<file path="src/rtl/rx_frame_filter_if.sv">
`default_nettype none
// +--------------------------------------------------------------------+
// | rx_frame_filter_if                                                 |
// | Buffer/parser handshake, window config and status of the filter.   |
// | Revision: 1.0                                                      |
// +--------------------------------------------------------------------+
interface rx_frame_filter_if #(
   parameter int ID_W  = 8,
   parameter int CNT_W = 16
);
   logic              init_done;
   logic              rx_done;
   logic              rx_crc_rslt;
   logic              got_frame;
   logic [ID_W-1:0]   frame_id;
   logic [7:0]        frame_type;
   logic              sn_error;
   logic              cfg_we;
   logic [2:0]        cfg_idx;
   logic [ID_W-1:0]   cfg_min;
   logic [ID_W-1:0]   cfg_max;
   logic              cfg_en;
   logic              load_rd_en;
   logic              ack_rd_en;
   logic              pass_rd_en;
   logic              drop_rd_en;
   logic              busy;
   logic [CNT_W-1:0]  acc_cnt;
   logic [CNT_W-1:0]  drop_cnt;
   logic [CNT_W-1:0]  crc_cnt;

   modport master (
      output init_done, rx_done, rx_crc_rslt, got_frame, frame_id, frame_type,
             sn_error, cfg_we, cfg_idx, cfg_min, cfg_max, cfg_en,
      input  load_rd_en, ack_rd_en, pass_rd_en, drop_rd_en, busy,
             acc_cnt, drop_cnt, crc_cnt
   );

   modport slave (
      input  init_done, rx_done, rx_crc_rslt, got_frame, frame_id, frame_type,
             sn_error, cfg_we, cfg_idx, cfg_min, cfg_max, cfg_en,
      output load_rd_en, ack_rd_en, pass_rd_en, drop_rd_en, busy,
             acc_cnt, drop_cnt, crc_cnt
   );
endinterface
`default_nettype wire

</file>
<file path="src/rtl/rx_frame_filter.sv">
`default_nettype none
// +--------------------------------------------------------------------+
// | rx_frame_filter                                                    |
// | Classifies received frames by ID window and type; releases/drops.  |
// | Revision: 1.0                                                      |
// +--------------------------------------------------------------------+
module rx_frame_filter #(
   parameter int         NUM_WIN   = 4,
   parameter int         ID_W      = 8,
   parameter logic [7:0] ACK_TYPE  = 8'h32,
   parameter logic [7:0] PASS_TYPE = 8'h51,
   parameter int         SN_WAIT   = 4,
   parameter int         HDR_TO    = 64,
   parameter int         CNT_W     = 16
) (
   input  wire               sys_clk,
   input  wire               glbl_rst_n,
   rx_frame_filter_if.slave  bus
);
   localparam int c_HDR_W = $clog2(HDR_TO + 1);
   localparam int c_SN_W  = $clog2(SN_WAIT + 1);
   localparam logic [c_HDR_W-1:0] c_HDR_LAST = c_HDR_W'(HDR_TO - 1);
   localparam logic [c_SN_W-1:0]  c_SN_LAST  = c_SN_W'(SN_WAIT - 1);

   typedef enum logic [2:0] {
      S_INIT     = 3'd0,
      S_IDLE     = 3'd1,
      S_WAIT_HDR = 3'd2,
      S_SN_ACK   = 3'd3,
      S_SN_PASS  = 3'd4,
      S_DROP     = 3'd5
   } state_t;

   // Asynchronous assertion, release retimed through two flops.
   logic [1:0] r_rst_sync;
   logic       w_rst_n;

   always_ff @(posedge sys_clk or negedge glbl_rst_n) begin
      if (!glbl_rst_n) r_rst_sync <= 2'b00;
      else             r_rst_sync <= {r_rst_sync[0], 1'b1};
   end
   assign w_rst_n = r_rst_sync[1];

   logic [NUM_WIN-1:0] w_hit_vec;
   logic               w_hit;

   for (genvar w = 0; w < NUM_WIN; w++) begin : g_win
      logic            r_en;
      logic [ID_W-1:0] r_min;
      logic [ID_W-1:0] r_max;

      always_ff @(posedge sys_clk or negedge w_rst_n) begin
         if (!w_rst_n) begin
            r_en  <= 1'b0;
            r_min <= '0;
            r_max <= '0;
         end else if (bus.cfg_we && (bus.cfg_idx == 3'(w))) begin
            r_en  <= bus.cfg_en;
            r_min <= bus.cfg_min;
            r_max <= bus.cfg_max;
         end
      end

      // An inverted window (min > max) can never satisfy both bounds.
      assign w_hit_vec[w] = r_en && (bus.frame_id >= r_min) && (bus.frame_id <= r_max);
   end

   assign w_hit = |w_hit_vec;

   state_t             r_state;
   logic [c_HDR_W-1:0] r_hdr_cnt;
   logic [c_SN_W-1:0]  r_sn_cnt;
   logic               r_load;
   logic               r_ack;
   logic               r_pass;
   logic               r_drop;
   logic [CNT_W-1:0]   r_acc_cnt;
   logic [CNT_W-1:0]   r_drop_cnt;
   logic [CNT_W-1:0]   r_crc_cnt;

   always_ff @(posedge sys_clk or negedge w_rst_n) begin
      if (!w_rst_n) begin
         r_state    <= S_INIT;
         r_hdr_cnt  <= '0;
         r_sn_cnt   <= '0;
         r_load     <= 1'b0;
         r_ack      <= 1'b0;
         r_pass     <= 1'b0;
         r_drop     <= 1'b0;
         r_acc_cnt  <= '0;
         r_drop_cnt <= '0;
         r_crc_cnt  <= '0;
      end else begin
         r_load <= 1'b0;
         r_ack  <= 1'b0;
         r_pass <= 1'b0;
         r_drop <= 1'b0;
         if (!bus.init_done) begin
            r_state <= S_INIT;
         end else begin
            case (r_state)
               S_INIT: r_state <= S_IDLE;
               S_IDLE: begin
                  if (bus.rx_done) begin
                     if (bus.rx_crc_rslt) begin
                        r_state   <= S_WAIT_HDR;
                        r_load    <= 1'b1;
                        r_hdr_cnt <= '0;
                     end else if (r_crc_cnt != '1) begin
                        r_crc_cnt <= r_crc_cnt + CNT_W'(1);
                     end
                  end
               end
               S_WAIT_HDR: begin
                  if (bus.got_frame) begin
                     r_sn_cnt <= '0;
                     if (w_hit && (bus.frame_type == ACK_TYPE)) begin
                        r_state <= S_SN_ACK;
                     end else if (w_hit && (bus.frame_type == PASS_TYPE)) begin
                        r_state <= S_SN_PASS;
                     end else begin
                        r_state <= S_DROP;
                        r_drop  <= 1'b1;
                     end
                  end else if (r_hdr_cnt == c_HDR_LAST) begin
                     r_state <= S_DROP;
                     r_drop  <= 1'b1;
                  end else begin
                     r_hdr_cnt <= r_hdr_cnt + c_HDR_W'(1);
                  end
               end
               S_SN_ACK, S_SN_PASS: begin
                  if (bus.sn_error) begin
                     r_state <= S_DROP;
                     r_drop  <= 1'b1;
                  end else if (r_sn_cnt == c_SN_LAST) begin
                     r_state <= S_IDLE;
                     r_ack   <= (r_state == S_SN_ACK);
                     r_pass  <= (r_state == S_SN_PASS);
                     if (r_acc_cnt != '1) r_acc_cnt <= r_acc_cnt + CNT_W'(1);
                  end else begin
                     r_sn_cnt <= r_sn_cnt + c_SN_W'(1);
                  end
               end
               S_DROP: begin
                  r_state <= S_IDLE;
                  if (r_drop_cnt != '1) r_drop_cnt <= r_drop_cnt + CNT_W'(1);
               end
               default: r_state <= S_INIT;
            endcase
         end
      end
   end

   assign bus.load_rd_en = r_load;
   assign bus.ack_rd_en  = r_ack;
   assign bus.pass_rd_en = r_pass;
   assign bus.drop_rd_en = r_drop;
   assign bus.busy       = (r_state != S_INIT) && (r_state != S_IDLE);
   assign bus.acc_cnt    = r_acc_cnt;
   assign bus.drop_cnt   = r_drop_cnt;
   assign bus.crc_cnt    = r_crc_cnt;
endmodule
`default_nettype wire
</file>
<file path="src/flat_wrapper.sv">
// flat-port wrapper written by rule: the top's interface ports become plain ports
module rx_frame_filter_flat 
#(
   parameter int         NUM_WIN   = 4,
   parameter int         ID_W      = 8,
   parameter logic [7:0] ACK_TYPE  = 8'h32,
   parameter logic [7:0] PASS_TYPE = 8'h51,
   parameter int         SN_WAIT   = 4,
   parameter int         HDR_TO    = 64,
   parameter int         CNT_W     = 16
)
  (sys_clk, glbl_rst_n, bus_init_done, bus_rx_done, bus_rx_crc_rslt, bus_got_frame, bus_frame_id, bus_frame_type, bus_sn_error, bus_cfg_we, bus_cfg_idx, bus_cfg_min, bus_cfg_max, bus_cfg_en, bus_load_rd_en, bus_ack_rd_en, bus_pass_rd_en, bus_drop_rd_en, bus_busy, bus_acc_cnt, bus_drop_cnt, bus_crc_cnt);
  rx_frame_filter_if #(.ID_W(ID_W), .CNT_W(CNT_W)) bus_i ();
  input  wire sys_clk;
  input  wire glbl_rst_n;
  input wire logic [$bits(bus_i.init_done)-1:0] bus_init_done;
  input wire logic [$bits(bus_i.rx_done)-1:0] bus_rx_done;
  input wire logic [$bits(bus_i.rx_crc_rslt)-1:0] bus_rx_crc_rslt;
  input wire logic [$bits(bus_i.got_frame)-1:0] bus_got_frame;
  input wire logic [$bits(bus_i.frame_id)-1:0] bus_frame_id;
  input wire logic [$bits(bus_i.frame_type)-1:0] bus_frame_type;
  input wire logic [$bits(bus_i.sn_error)-1:0] bus_sn_error;
  input wire logic [$bits(bus_i.cfg_we)-1:0] bus_cfg_we;
  input wire logic [$bits(bus_i.cfg_idx)-1:0] bus_cfg_idx;
  input wire logic [$bits(bus_i.cfg_min)-1:0] bus_cfg_min;
  input wire logic [$bits(bus_i.cfg_max)-1:0] bus_cfg_max;
  input wire logic [$bits(bus_i.cfg_en)-1:0] bus_cfg_en;
  output wire logic [$bits(bus_i.load_rd_en)-1:0] bus_load_rd_en;
  output wire logic [$bits(bus_i.ack_rd_en)-1:0] bus_ack_rd_en;
  output wire logic [$bits(bus_i.pass_rd_en)-1:0] bus_pass_rd_en;
  output wire logic [$bits(bus_i.drop_rd_en)-1:0] bus_drop_rd_en;
  output wire logic [$bits(bus_i.busy)-1:0] bus_busy;
  output wire logic [$bits(bus_i.acc_cnt)-1:0] bus_acc_cnt;
  output wire logic [$bits(bus_i.drop_cnt)-1:0] bus_drop_cnt;
  output wire logic [$bits(bus_i.crc_cnt)-1:0] bus_crc_cnt;
  assign bus_i.init_done = bus_init_done;
  assign bus_i.rx_done = bus_rx_done;
  assign bus_i.rx_crc_rslt = bus_rx_crc_rslt;
  assign bus_i.got_frame = bus_got_frame;
  assign bus_i.frame_id = bus_frame_id;
  assign bus_i.frame_type = bus_frame_type;
  assign bus_i.sn_error = bus_sn_error;
  assign bus_i.cfg_we = bus_cfg_we;
  assign bus_i.cfg_idx = bus_cfg_idx;
  assign bus_i.cfg_min = bus_cfg_min;
  assign bus_i.cfg_max = bus_cfg_max;
  assign bus_i.cfg_en = bus_cfg_en;
  assign bus_load_rd_en = bus_i.load_rd_en;
  assign bus_ack_rd_en = bus_i.ack_rd_en;
  assign bus_pass_rd_en = bus_i.pass_rd_en;
  assign bus_drop_rd_en = bus_i.drop_rd_en;
  assign bus_busy = bus_i.busy;
  assign bus_acc_cnt = bus_i.acc_cnt;
  assign bus_drop_cnt = bus_i.drop_cnt;
  assign bus_crc_cnt = bus_i.crc_cnt;
  rx_frame_filter #(.NUM_WIN(NUM_WIN), .ID_W(ID_W), .ACK_TYPE(ACK_TYPE), .PASS_TYPE(PASS_TYPE), .SN_WAIT(SN_WAIT), .HDR_TO(HDR_TO), .CNT_W(CNT_W)) u_core (.sys_clk(sys_clk), .glbl_rst_n(glbl_rst_n), .bus(bus_i));
endmodule
</file>
<file path="config.mk">
export PLATFORM = asap7
export DESIGN_NAME = rx_frame_filter_flat
export DESIGN_NICKNAME = d
export VERILOG_FILES = /design/src/rtl/rx_frame_filter_if.sv /design/src/rtl/rx_frame_filter.sv /design/src/flat_wrapper.sv
export SDC_FILE = /design/constraint.sdc
export NUM_CORES = 1
export LEC_CHECK = 0
export ABC_AREA = 1
export BUFFER_PORTS_ARGS = -buffer_cell BUFx4_ASAP7_75t_R
export CAP_MARGIN = 20
export CORE_MARGIN = 3
export CORE_UTILIZATION = 43
export CORNER = TC
export DETAILED_ROUTE_END_ITERATION = 16
export GPL_TIMING_DRIVEN = 0
export HOLD_SLACK_MARGIN = 8.0
export MAX_ROUTING_LAYER = M5
export RECOVER_POWER = 50
export SYNTH_ARGS = -nofsm -noshare
export SYNTH_HDL_FRONTEND = slang
export SYNTH_SLANG_ARGS = --single-unit
</file>
<file path="constraint.sdc">
# times in ps, capacitances in fF
create_clock -name sys_clk -period 551 [get_ports sys_clk]
set_input_delay 110.2 -clock sys_clk [delete_from_list [all_inputs] [get_ports sys_clk]]
set_output_delay 110.2 -clock sys_clk [all_outputs]
set_load 10 [all_outputs]
</file>
==> results.cfg, run 1 <==
[floorplanning]
die-area_um2 = 525
ios = 97
start_util_pct = 44.4
die_h_um = 22.9
placementRows = 61
die_w_um = 22.9
core_um2 = 277

[job]
max-cap-violations = 0

[timing]
finalHoldViolCount = 0
relSlewSlack_pct = 19.1
finalClockSkew_ps = 6.45
slew_viol_final = 0
finalCriticalPeriod_ps = 413
grt_setup_unrepaired = no
setup-tns-final_ps = 0
worst_pin_slew_ps = 259
finalSetupViolCount = 0
timing.final.crit_share_pct = 75.0
max_freq_mhz = 2420
fin_hold_ws_ps = 18.8

[status]
status = finished clean

[global_route]
overflow = 0
grt_max_degree = 60
grt_pass1_vias = 7422
grt_usage_pct = 7.65
grt_pass1_wl_mm = 3.97

[clocking]
htreeDepth = 4
clk_latency_ps = 86
cts_inserted_buffers = 17
clockBufferDepth = 2
cts_tree = done
root_buffer = BUFx4
clk_pin_slew_ps = 15
hold_buffers = 0
clock-sinks = 135
cts_setup_buffers = 0
post_cts_resized = 0

[synth]
ys_seq_area_share_pct = 41.6
synth_top_area_share_pct = 41.6
synthArstFlopShare_pct = 100
syn-cell-area_um2 = 123
synth_cell_types = 38
synthCells = 861
ys_warn_count = 1
synth_area_leaders = DFFASRHQNx1 42%, NOR2x1 6.7%, XOR2x2 6.5%
ys.flop_type = DFFASRHQNx1
ys_ff_latch = 135
synth_area_leader_cell = DFFASRHQNx1
avgSynthCellArea_um2 = 0.143

[route]
vias = 7894
via_per_inst = 6.37
wl_mm = 2.53
drcViolationCount = 0
drt-initial-drc-count = 161
firstDrtPassIters = 3
wire_per_inst_um = 2.04
postRouteAntennaNets = 0

[min_path]
hold_class = input pin to asynchronous set/reset pin

[critical_path]
path_class = flip-flop to asynchronous set/reset pin
arrival_ps = 523
worstPathRequired_ps = 660
endpoint_kind = asynchronous set/reset pin
startpoint_type = flip-flop
path_max_fanout = 59

[finish]
antenna_cells = 0
seq_area_um2 = 51.2
nFillCells = 1532
nets = 1150
synthToLayoutAreaGrowth_pct = 19.6
multi_input_area_um2 = 64.1
final_layout_size_suffix_gt1_share_pct = 32.6

[placed_design]
dpl.hpwl_mm = 1.95
port_buffers = 89
gp_congestion = 0.563

[pwr]
power.leakage_nw = 110
irDropWorstVdd_mv = 2.00
p_per_area_nw_per_um2 = 6600
[flip-flops by register name (all words and copies together) (netlist names)]
register               flops
u_core.bus.acc_cnt        16
u_core.bus.ack_rd_en       1
u_core.bus.crc_cnt        16
u_core.bus.drop_cnt       16
u_core.bus.drop_rd_en      1
u_core.bus.load_rd_en      1
u_core.bus.pass_rd_en      1
u_core.g_win.r_en          4
u_core.g_win.r_max        32
u_core.g_win.r_min        32
u_core.r_hdr_cnt           7
u_core.r_rst_sync          2
u_core.r_sn_cnt            3
u_core.r_state             3
[layout make-up]
type / count / share of cell area [%]
Multi-Input combinational cell: 586 / 43.5
Sequential cell: 135 / 34.7
Timing Repair Buffer: 91 / 6.27
Tie cell: 136 / 4.04
Inverter: 101 / 3.17
Clock buffer: 20 / 2.68
Tap cell: 122 / 2.42
Buffer: 38 / 2.18
Clock inverter: 11 / 1.01
[final timing paths]
| check | end | slack, ps | cells past startpoint | start |
|---|---|---|---|---|
| max in group sys_clk | u_core.bus.drop_cnt[13]$_DFFE_PN0P_ | 176 | 12 | u_core.bus.drop_cnt[0]$_DFFE_PN0P_ |
| setup reg to reg | u_core.g_win[0].r_min[1]$_DFFE_PN0P_ | 138 | 3 | u_core.r_rst_sync[1]$_DFF_PN0_ |
| setup / recovery | u_core.g_win[0].r_min[1]$_DFFE_PN0P_ | 138 | 3 | u_core.r_rst_sync[1]$_DFF_PN0_ |
| hold / removal | u_core.r_rst_sync[0]$_DFF_PN0_ | 19 | 1 | glbl_rst_n |
| hold reg to reg | u_core.r_rst_sync[1]$_DFF_PN0_ | 48 | 1 | u_core.r_rst_sync[0]$_DFF_PN0_ |
| min in group sys_clk | u_core.r_rst_sync[1]$_DFF_PN0_ | 48 | 1 | u_core.r_rst_sync[0]$_DFF_PN0_ |
[worst max-delay path, stage by stage (launching register included)]
cell and delay (ps):
DFFASRHQNx1 56, INVx1 73, BUFx2 135, BUFx2 151
[where the power goes]
group / internal [W] / total, W / switching (W)
clock network: 0.000159 / 0.000288 / 0.000129
registers: 0.000286 / 0.000340 / 0.0000535
logic: 0.000164 / 0.000344 / 0.000179
total: 0.000610 / 0.000972 / 0.000362
[metrics by stage]
stage / util, % / power [W] / setup slack, ps / instances / area, µm²
after floorplan: - / 0.000635 / 136 / 996 / 129
after global routing: 53.1 / 0.00101 / 97.2 / 1240 / 147
final: 53.1 / 0.000972 / 138 / 1240 / 147
after CTS: 53.4 / 0.000982 / 174 / 1240 / 148
after detailed placement: 51.4 / 0.000692 / 144 / 1209 / 143
after global placement: 51.1 / 0.000690 / 7.15 / 1207 / 142
[Yosys cell counts (19+ instances only)]
master       instances
DFFASRHQNx1        135
NAND2x1             85
AND2x2              43
BUFx2               30
NOR2x1              95
OAI21x1             50
OA21x2              36
XOR2x2              50
AO21x1              70
AOI21x1             25
INVx1               87
MAJx2               19
[kinds of logic (layout without fill, tap and decap cells)]
| family | count (synthesis) | in the layout | share of synthesized area (%) |
|---|---|---|---|
| simple gates | 298 | 298 | 23.9 |
| compound gates | 207 | 207 | 18.0 |
| buf+inv | 139 | 261 | 6.39 |
| flops | 135 | 135 | 41.6 |
| xor+xnor | 62 | 62 | 8.07 |
| fa+ha+maj | 19 | 19 | 2.02 |
| other cells | 1 | 136 | 0.0355 |
[cells in the final DEF (no fill, tap or decap), drive strengths merged, types with 12 or more instances in the layout]
master	n
NOR2	99
INV	110
DFFASRHQN	135
AOI21	25
AO21	70
AND2	43
TIEHI	136
NAND3	14
XNOR2	12
OAI21	50
MAJ	19
XOR2	50
NAND2	88
OA21	36
NOR3	14
AND3	13
BUF	149
[metal layers]
metal | GRT usage (%) | routed length [µm] | vias up
M1 | - | - | 3133
M2 | 13.4 | 1060 | 4440
M3 | 11.3 | 1190 | 251
M4 | 2.14 | 173 | 70
M5 | 1.92 | 104 | 0
M6 | - | 0 | 0
M7 | - | 0 | -
(Power assumes the default switching activity.)
==> run 2: changes to the inputs <==
- clock period: 551 -> 420 ps (I/O delays scaled with it)
==> run 2 against run 1 <==
Hold slack gained 6.0 ps. Final area grew 0.13%. Combinational power grew 31%. Largest power group unchanged.
==> results.cfg, run 2 (synthesized netlist as in run 1, its figures left out) <==
[critical_path]
path_class = flip-flop to flip-flop
path_max_fanout = 10
endpoint_kind = flip-flop
reg2reg_depth = 12
crit_chain = NOR2x2 -> NAND3x2 -> NOR3x2 -> NAND3x2 -> NOR3x2 -> NAND2x2 -> NOR2x2 -> NAND2x2 -> OAI21x1 -> BUFx6f -> BUFx12f -> OAI21x1
startpoint_type = flip-flop
slowest_delay_ps = 79
arrival_ps = 438
slowest_stage = DFFASRHQNx1
worstPathRequired_ps = 483

[pwr]
p_per_area_nw_per_um2 = 8640
irDropWorstVdd_mv = 2.62
power.leakage_nw = 110

[clocking]
cts_tree = done
clk_latency_ps = 86
clk_pin_slew_ps = 16
clock-sinks = 135
htreeDepth = 4
root_buffer = BUFx4
cts_inserted_buffers = 17
clockBufferDepth = 2
cts_setup_buffers = 0

[route]
wl_m2_mm = 1.06
drcViolationCount = 0
vias = 7888
wire_per_inst_um = 2.04
firstDrtPassIters = 3
postRouteAntennaNets = 0
drt-initial-drc-count = 161
dr_wl_m4_um = 173
wl_m3_mm = 1.19
via_per_inst = 6.35
wl_mm = 2.53

[timing]
finalHoldViolCount = 0
finalClockSkew_ps = 6.45
slew_viol_final = 0
relSlewSlack_pct = 19.3
grt_setup_unrepaired = no
timing.final.crit_share_pct = 89.3
finalCriticalPeriod_ps = 375
max_freq_mhz = 2670
worst_pin_slew_ps = 258
finalSetupViolCount = 0

[finish]
antenna_cells = 0
reg.largest.list = u_core.g_win.r_max (32), u_core.g_win.r_min (32)
post-route-util_pct = 53.1
seq_area_um2 = 51.2
multi_input_area_um2 = 64.1
finalNonFillerCells = 1242
final_layout_size_suffix_gt1_share_pct = 32.7
mostFrequentLayoutCell = TIEHIx1
synthToLayoutAreaGrowth_pct = 19.7
final_cell_mix = 136 x TIEHIx1, 135 x DFFASRHQNx1, 95 x NOR2x1
nets = 1152
nFillCells = 1534

[floorplanning]
placementRows = 61
die_h_um = 22.9
start_util_pct = 44.4
core_um2 = 277
die_w_um = 22.9
ios = 97
die-area_um2 = 525

[global_route]
grt_pass1_wl_mm = 3.98
grt_pass1_vias = 7434
grt_max_degree = 60
overflow = 0
grt_usage_pct = 7.66

[placed_design]
gp_congestion = 0.563
dpl.hpwl_mm = 1.95
dpl.cell_count = 1209
port_buffers = 89

[job]
max-cap-violations = 0

[status]
status = finished clean

[min_path]
hold_class = input pin to asynchronous set/reset pin
run 2: changes by cell type in the layout (fill, tap and decap cells not counted), sizes merged:
cell / before / now
BUF: 149 / 151
run 2: path summary, 6_finish.rpt:
check	startpoint	to	slack, ps
min in group sys_clk	bus_rx_done	u_core.bus.load_rd_en$_DFF_PN0_	26
max in group asynchronous	u_core.r_rst_sync[1]$_DFF_PN0_	u_core.bus.crc_cnt[7]$_DFFE_PN0P_	51
setup reg to reg	u_core.bus.drop_cnt[0]$_DFFE_PN0P_	u_core.bus.drop_cnt[13]$_DFFE_PN0P_	45
setup / recovery	u_core.bus.drop_cnt[0]$_DFFE_PN0P_	u_core.bus.drop_cnt[13]$_DFFE_PN0P_	45
hold reg to reg	u_core.r_rst_sync[0]$_DFF_PN0_	u_core.r_rst_sync[1]$_DFF_PN0_	47
hold / removal	glbl_rst_n	u_core.r_rst_sync[1]$_DFF_PN0_	25
run 2: area by class of cell:
cell class,count,area share [%]
sequential,135,34.7
clock inverter,11,1.01
multi-input combinational,586,43.4
inverter,101,3.16
clock buffer,20,2.68
tap,122,2.41
timing repair buffer,93,6.39
tie,136,4.03
buffer,38,2.17
run 2: routing by layer:
layer	global-route usage [%]	part of all wire, %
M2	13.4	42
M3	11.3	47
M4	2.14	6.8
M5	1.92	4.1
M6	-	0
M7	-	0
run 2: stage by stage:
step | area [µm²] | power [W] | setup WS, ps | setup TNS, ps | hold slack, ps
3_3_place_gp | 142 | 0.000906 | -124 | -14851 | 47.5
3_5_place_dp | 143 | 0.000908 | 38.8 | 0 | 48.6
2_1_floorplan | 129 | 0.000834 | 4.70 | 0 | 46.6
4_1_cts | 148 | 0.00129 | 43.0 | 0 | 20.7
5_1_grt | 147 | 0.00132 | 17.4 | 0 | 19.2
6_report | 147 | 0.00127 | 45.1 | 0 | 24.8
run 2: worst max-delay path: cells and delay by family (launching register included):
family / cells / cell delay (ps)
AOI/OAI and AO/OA: 2 / 31
buffers and inverters: 2 / 53
DFF: 1 / 79
and+or+nand+nor: 8 / 183
run 2: what timing repair did:
item                                   CTS  global route
hold buffers                             2             0
resized for setup                        0             0
endpoints found under the hold margin    2             0
run 2: report_power, final:
group	switching, W	internal [W]	leakage (nW)
clock network	0.000170	0.000209	7.19
logic	0.000235	0.000216	80.5
registers	0.0000701	0.000375	22.4
==> run 3: changes to the inputs <==
- PLACE_DENSITY: default -> 0.65
- RECOVER_POWER: 50 -> default
- clock period: 420 -> 340 ps (I/O delays scaled with it)
==> run 3 against run 2 <==
Final cell count up 4.1%. Via count up 4.8%. Sequential power increased by 22%. Flip-flop and latch count is the same. Final area grew 4.3%.
==> results.cfg, run 3 (synthesized netlist as in run 1, its figures left out) <==
[status]
status = finished clean

[finish]
final_cell_mix = 136 x TIEHIx1, 135 x DFFASRHQNx1, 93 x NOR2x1
multi_input_area_um2 = 64.8
reg.largest.list = u_core.g_win.r_max (32), u_core.g_win.r_min (32)
final_layout_size_suffix_gt1_share_pct = 36.7
mostFrequentLayoutCell = TIEHIx1
nFillCells = 1510
post-route-util_pct = 55.4
synthToLayoutAreaGrowth_pct = 24.9
seq_area_um2 = 51.2
antenna_cells = 0
finalNonFillerCells = 1293
nets = 1202

[route]
drcViolationCount = 0
via_per_inst = 6.40
postRouteAntennaNets = 0
wl_m3_mm = 1.24
dr_wl_m4_um = 209
drt-initial-drc-count = 134
wl_m2_mm = 1.04
wire_per_inst_um = 2.00
firstDrtPassIters = 4
wl_mm = 2.58
vias = 8270

[floorplanning]
die_w_um = 22.9
ios = 97
die_h_um = 22.9
core_um2 = 277
placementRows = 61
die-area_um2 = 525
start_util_pct = 44.4

[min_path]
min-delay-start = bus_cfg_min[1]
hold_depth = 2
hold_class = input pin to flip-flop
min_to = u_core.g_win[1].r_min[1]$_DFFE_PN0P_

[pwr]
power.leakage_nw = 122
irDropWorstVdd_mv = 3.61
p_per_area_nw_per_um2 = 10500

[global_route]
grt_pass1_vias = 7654
grt_usage_pct = 7.66
grt_max_degree = 51
grt_pass1_wl_mm = 4.02
overflow = 0

[clocking]
htreeDepth = 4
root_buffer = BUFx4
cts_tree = done
clock-sinks = 135
cts_inserted_buffers = 17
clockBufferDepth = 2
clk_pin_slew_ps = 19
clk_latency_ps = 86

[placed_design]
port_buffers = 89
gp_congestion = 0.559
dpl.cell_count = 1209
dpl.hpwl_mm = 1.94

[critical_path]
path_class = flip-flop to flip-flop
startpoint_type = flip-flop
crit_path_start = u_core.bus.acc_cnt[2]$_DFFE_PN0P_
endpoint_kind = flip-flop
arrival_ps = 416
worstPathRequired_ps = 417
reg2reg_to = u_core.bus.acc_cnt[8]$_DFFE_PN0P_
reg2reg_depth = 11
path_max_fanout = 5
rr_startpoint = u_core.bus.acc_cnt[2]$_DFFE_PN0P_
rrSetupSlack_ps = 1

[timing]
relSlewSlack_pct = 63.4
finalCriticalPeriod_ps = 339
worst_pin_slew_ps = 117
grt_setup_unrepaired = yes
fin_hold_ws_ps = 12.3
slew_viol_final = 0
finalClockSkew_ps = 6.34
finalHoldViolCount = 0
finalSetupViolCount = 0
max_freq_mhz = 2950
timing.final.crit_share_pct = 99.7

[job]
max-cap-violations = 0
run 3: cell types whose count changed in the layout (fill, tap and decap cells not counted), sizes merged:
cell / change
BUF: +48
INV: +2
CKINVDC: +1
run 3: per-stage QoR:
step | TNS (ps) | setup WS, ps | instance area (µm²) | power, W
after global routing | -91.3 | -10.3 | 154 | 0.00167
final | 0 | 0.962 | 154 | 0.00161
after detailed placement | -774 | -33.6 | 143 | 0.00113
after floorplan | -258 | -17.2 | 129 | 0.00103
after global placement | -687 | -29.1 | 142 | 0.00112
after CTS | -2.69 | -0.832 | 151 | 0.00161
run 3: metal layers:
| layer | up-vias | share of wire [%] | track usage, % |
|---|---|---|---|
| M7 | - | 0 | - |
| M6 | 0 | 0 | - |
| M5 | 0 | 3.6 | 1.83 |
| M4 | 67 | 8.1 | 2.08 |
| M3 | 321 | 48 | 11.4 |
| M2 | 4648 | 40 | 13.4 |
| M1 | 3234 | - | - |
run 3: critical path, stage by stage, from the launching register on:
cell,delay (ps)
DFFASRHQNx1,68
BUFx3,27
NOR3x2,16
NAND3x1,26
NOR3x1,23
NAND3x1,27
NOR3x1,22
NAND3x1,25
NOR3x1,32
BUFx3,35
OAI21x1,16
NAND2x1,12
run 3: cell type report:
type	instances	share of cell area [%]
inverter	101	3.12
timing repair buffer	143	9.50
clock buffer	18	2.30
sequential	135	33.3
clock inverter	14	1.33
multi-input combinational	586	42.2
tap	122	2.31
buffer	38	2.14
tie	136	3.87
run 3: how the worst max path moves through the flow:
stage                                          endpoint  slack, ps  cells past startpoint
finish                u_core.bus.acc_cnt[8]$_DFFE_PN0P_          1                     11
detailed placement  u_core.bus.drop_cnt[10]$_DFFE_PN0P_        -34                     12
CTS                 u_core.bus.drop_cnt[10]$_DFFE_PN0P_       -0.8                     12
global placement    u_core.bus.drop_cnt[13]$_DFFE_PN0P_        -29                     12
global route          u_core.bus.acc_cnt[6]$_DFFE_PN0P_        -10                     11
floorplan             u_core.bus.acc_cnt[3]$_DFFE_PN0P_        -17                     11
run 3: where the power goes:
group	total (W)	switching, W	internal (W)	leakage (nW)
Sequential	0.000544	0.0000808	0.000463	22.4
Clock	0.000464	0.000224	0.000240	7.03
Combinational	0.000605	0.000309	0.000295	92.9
Total	0.00161	0.000614	0.000998	122
run 3: what timing repair did:
| action | in CTS | in global routing |
|---|---|---|
| gates resized for setup | 6 | 12 |
| setup buffers | 25 | 19 |
| endpoints found under the setup margin | 29 | 41 |
| hold buffers | 5 | 0 |
| hold endpoints to repair | 3 | 0 |
| pin swaps | 8 | 26 |
| gates cloned | 1 | 3 |
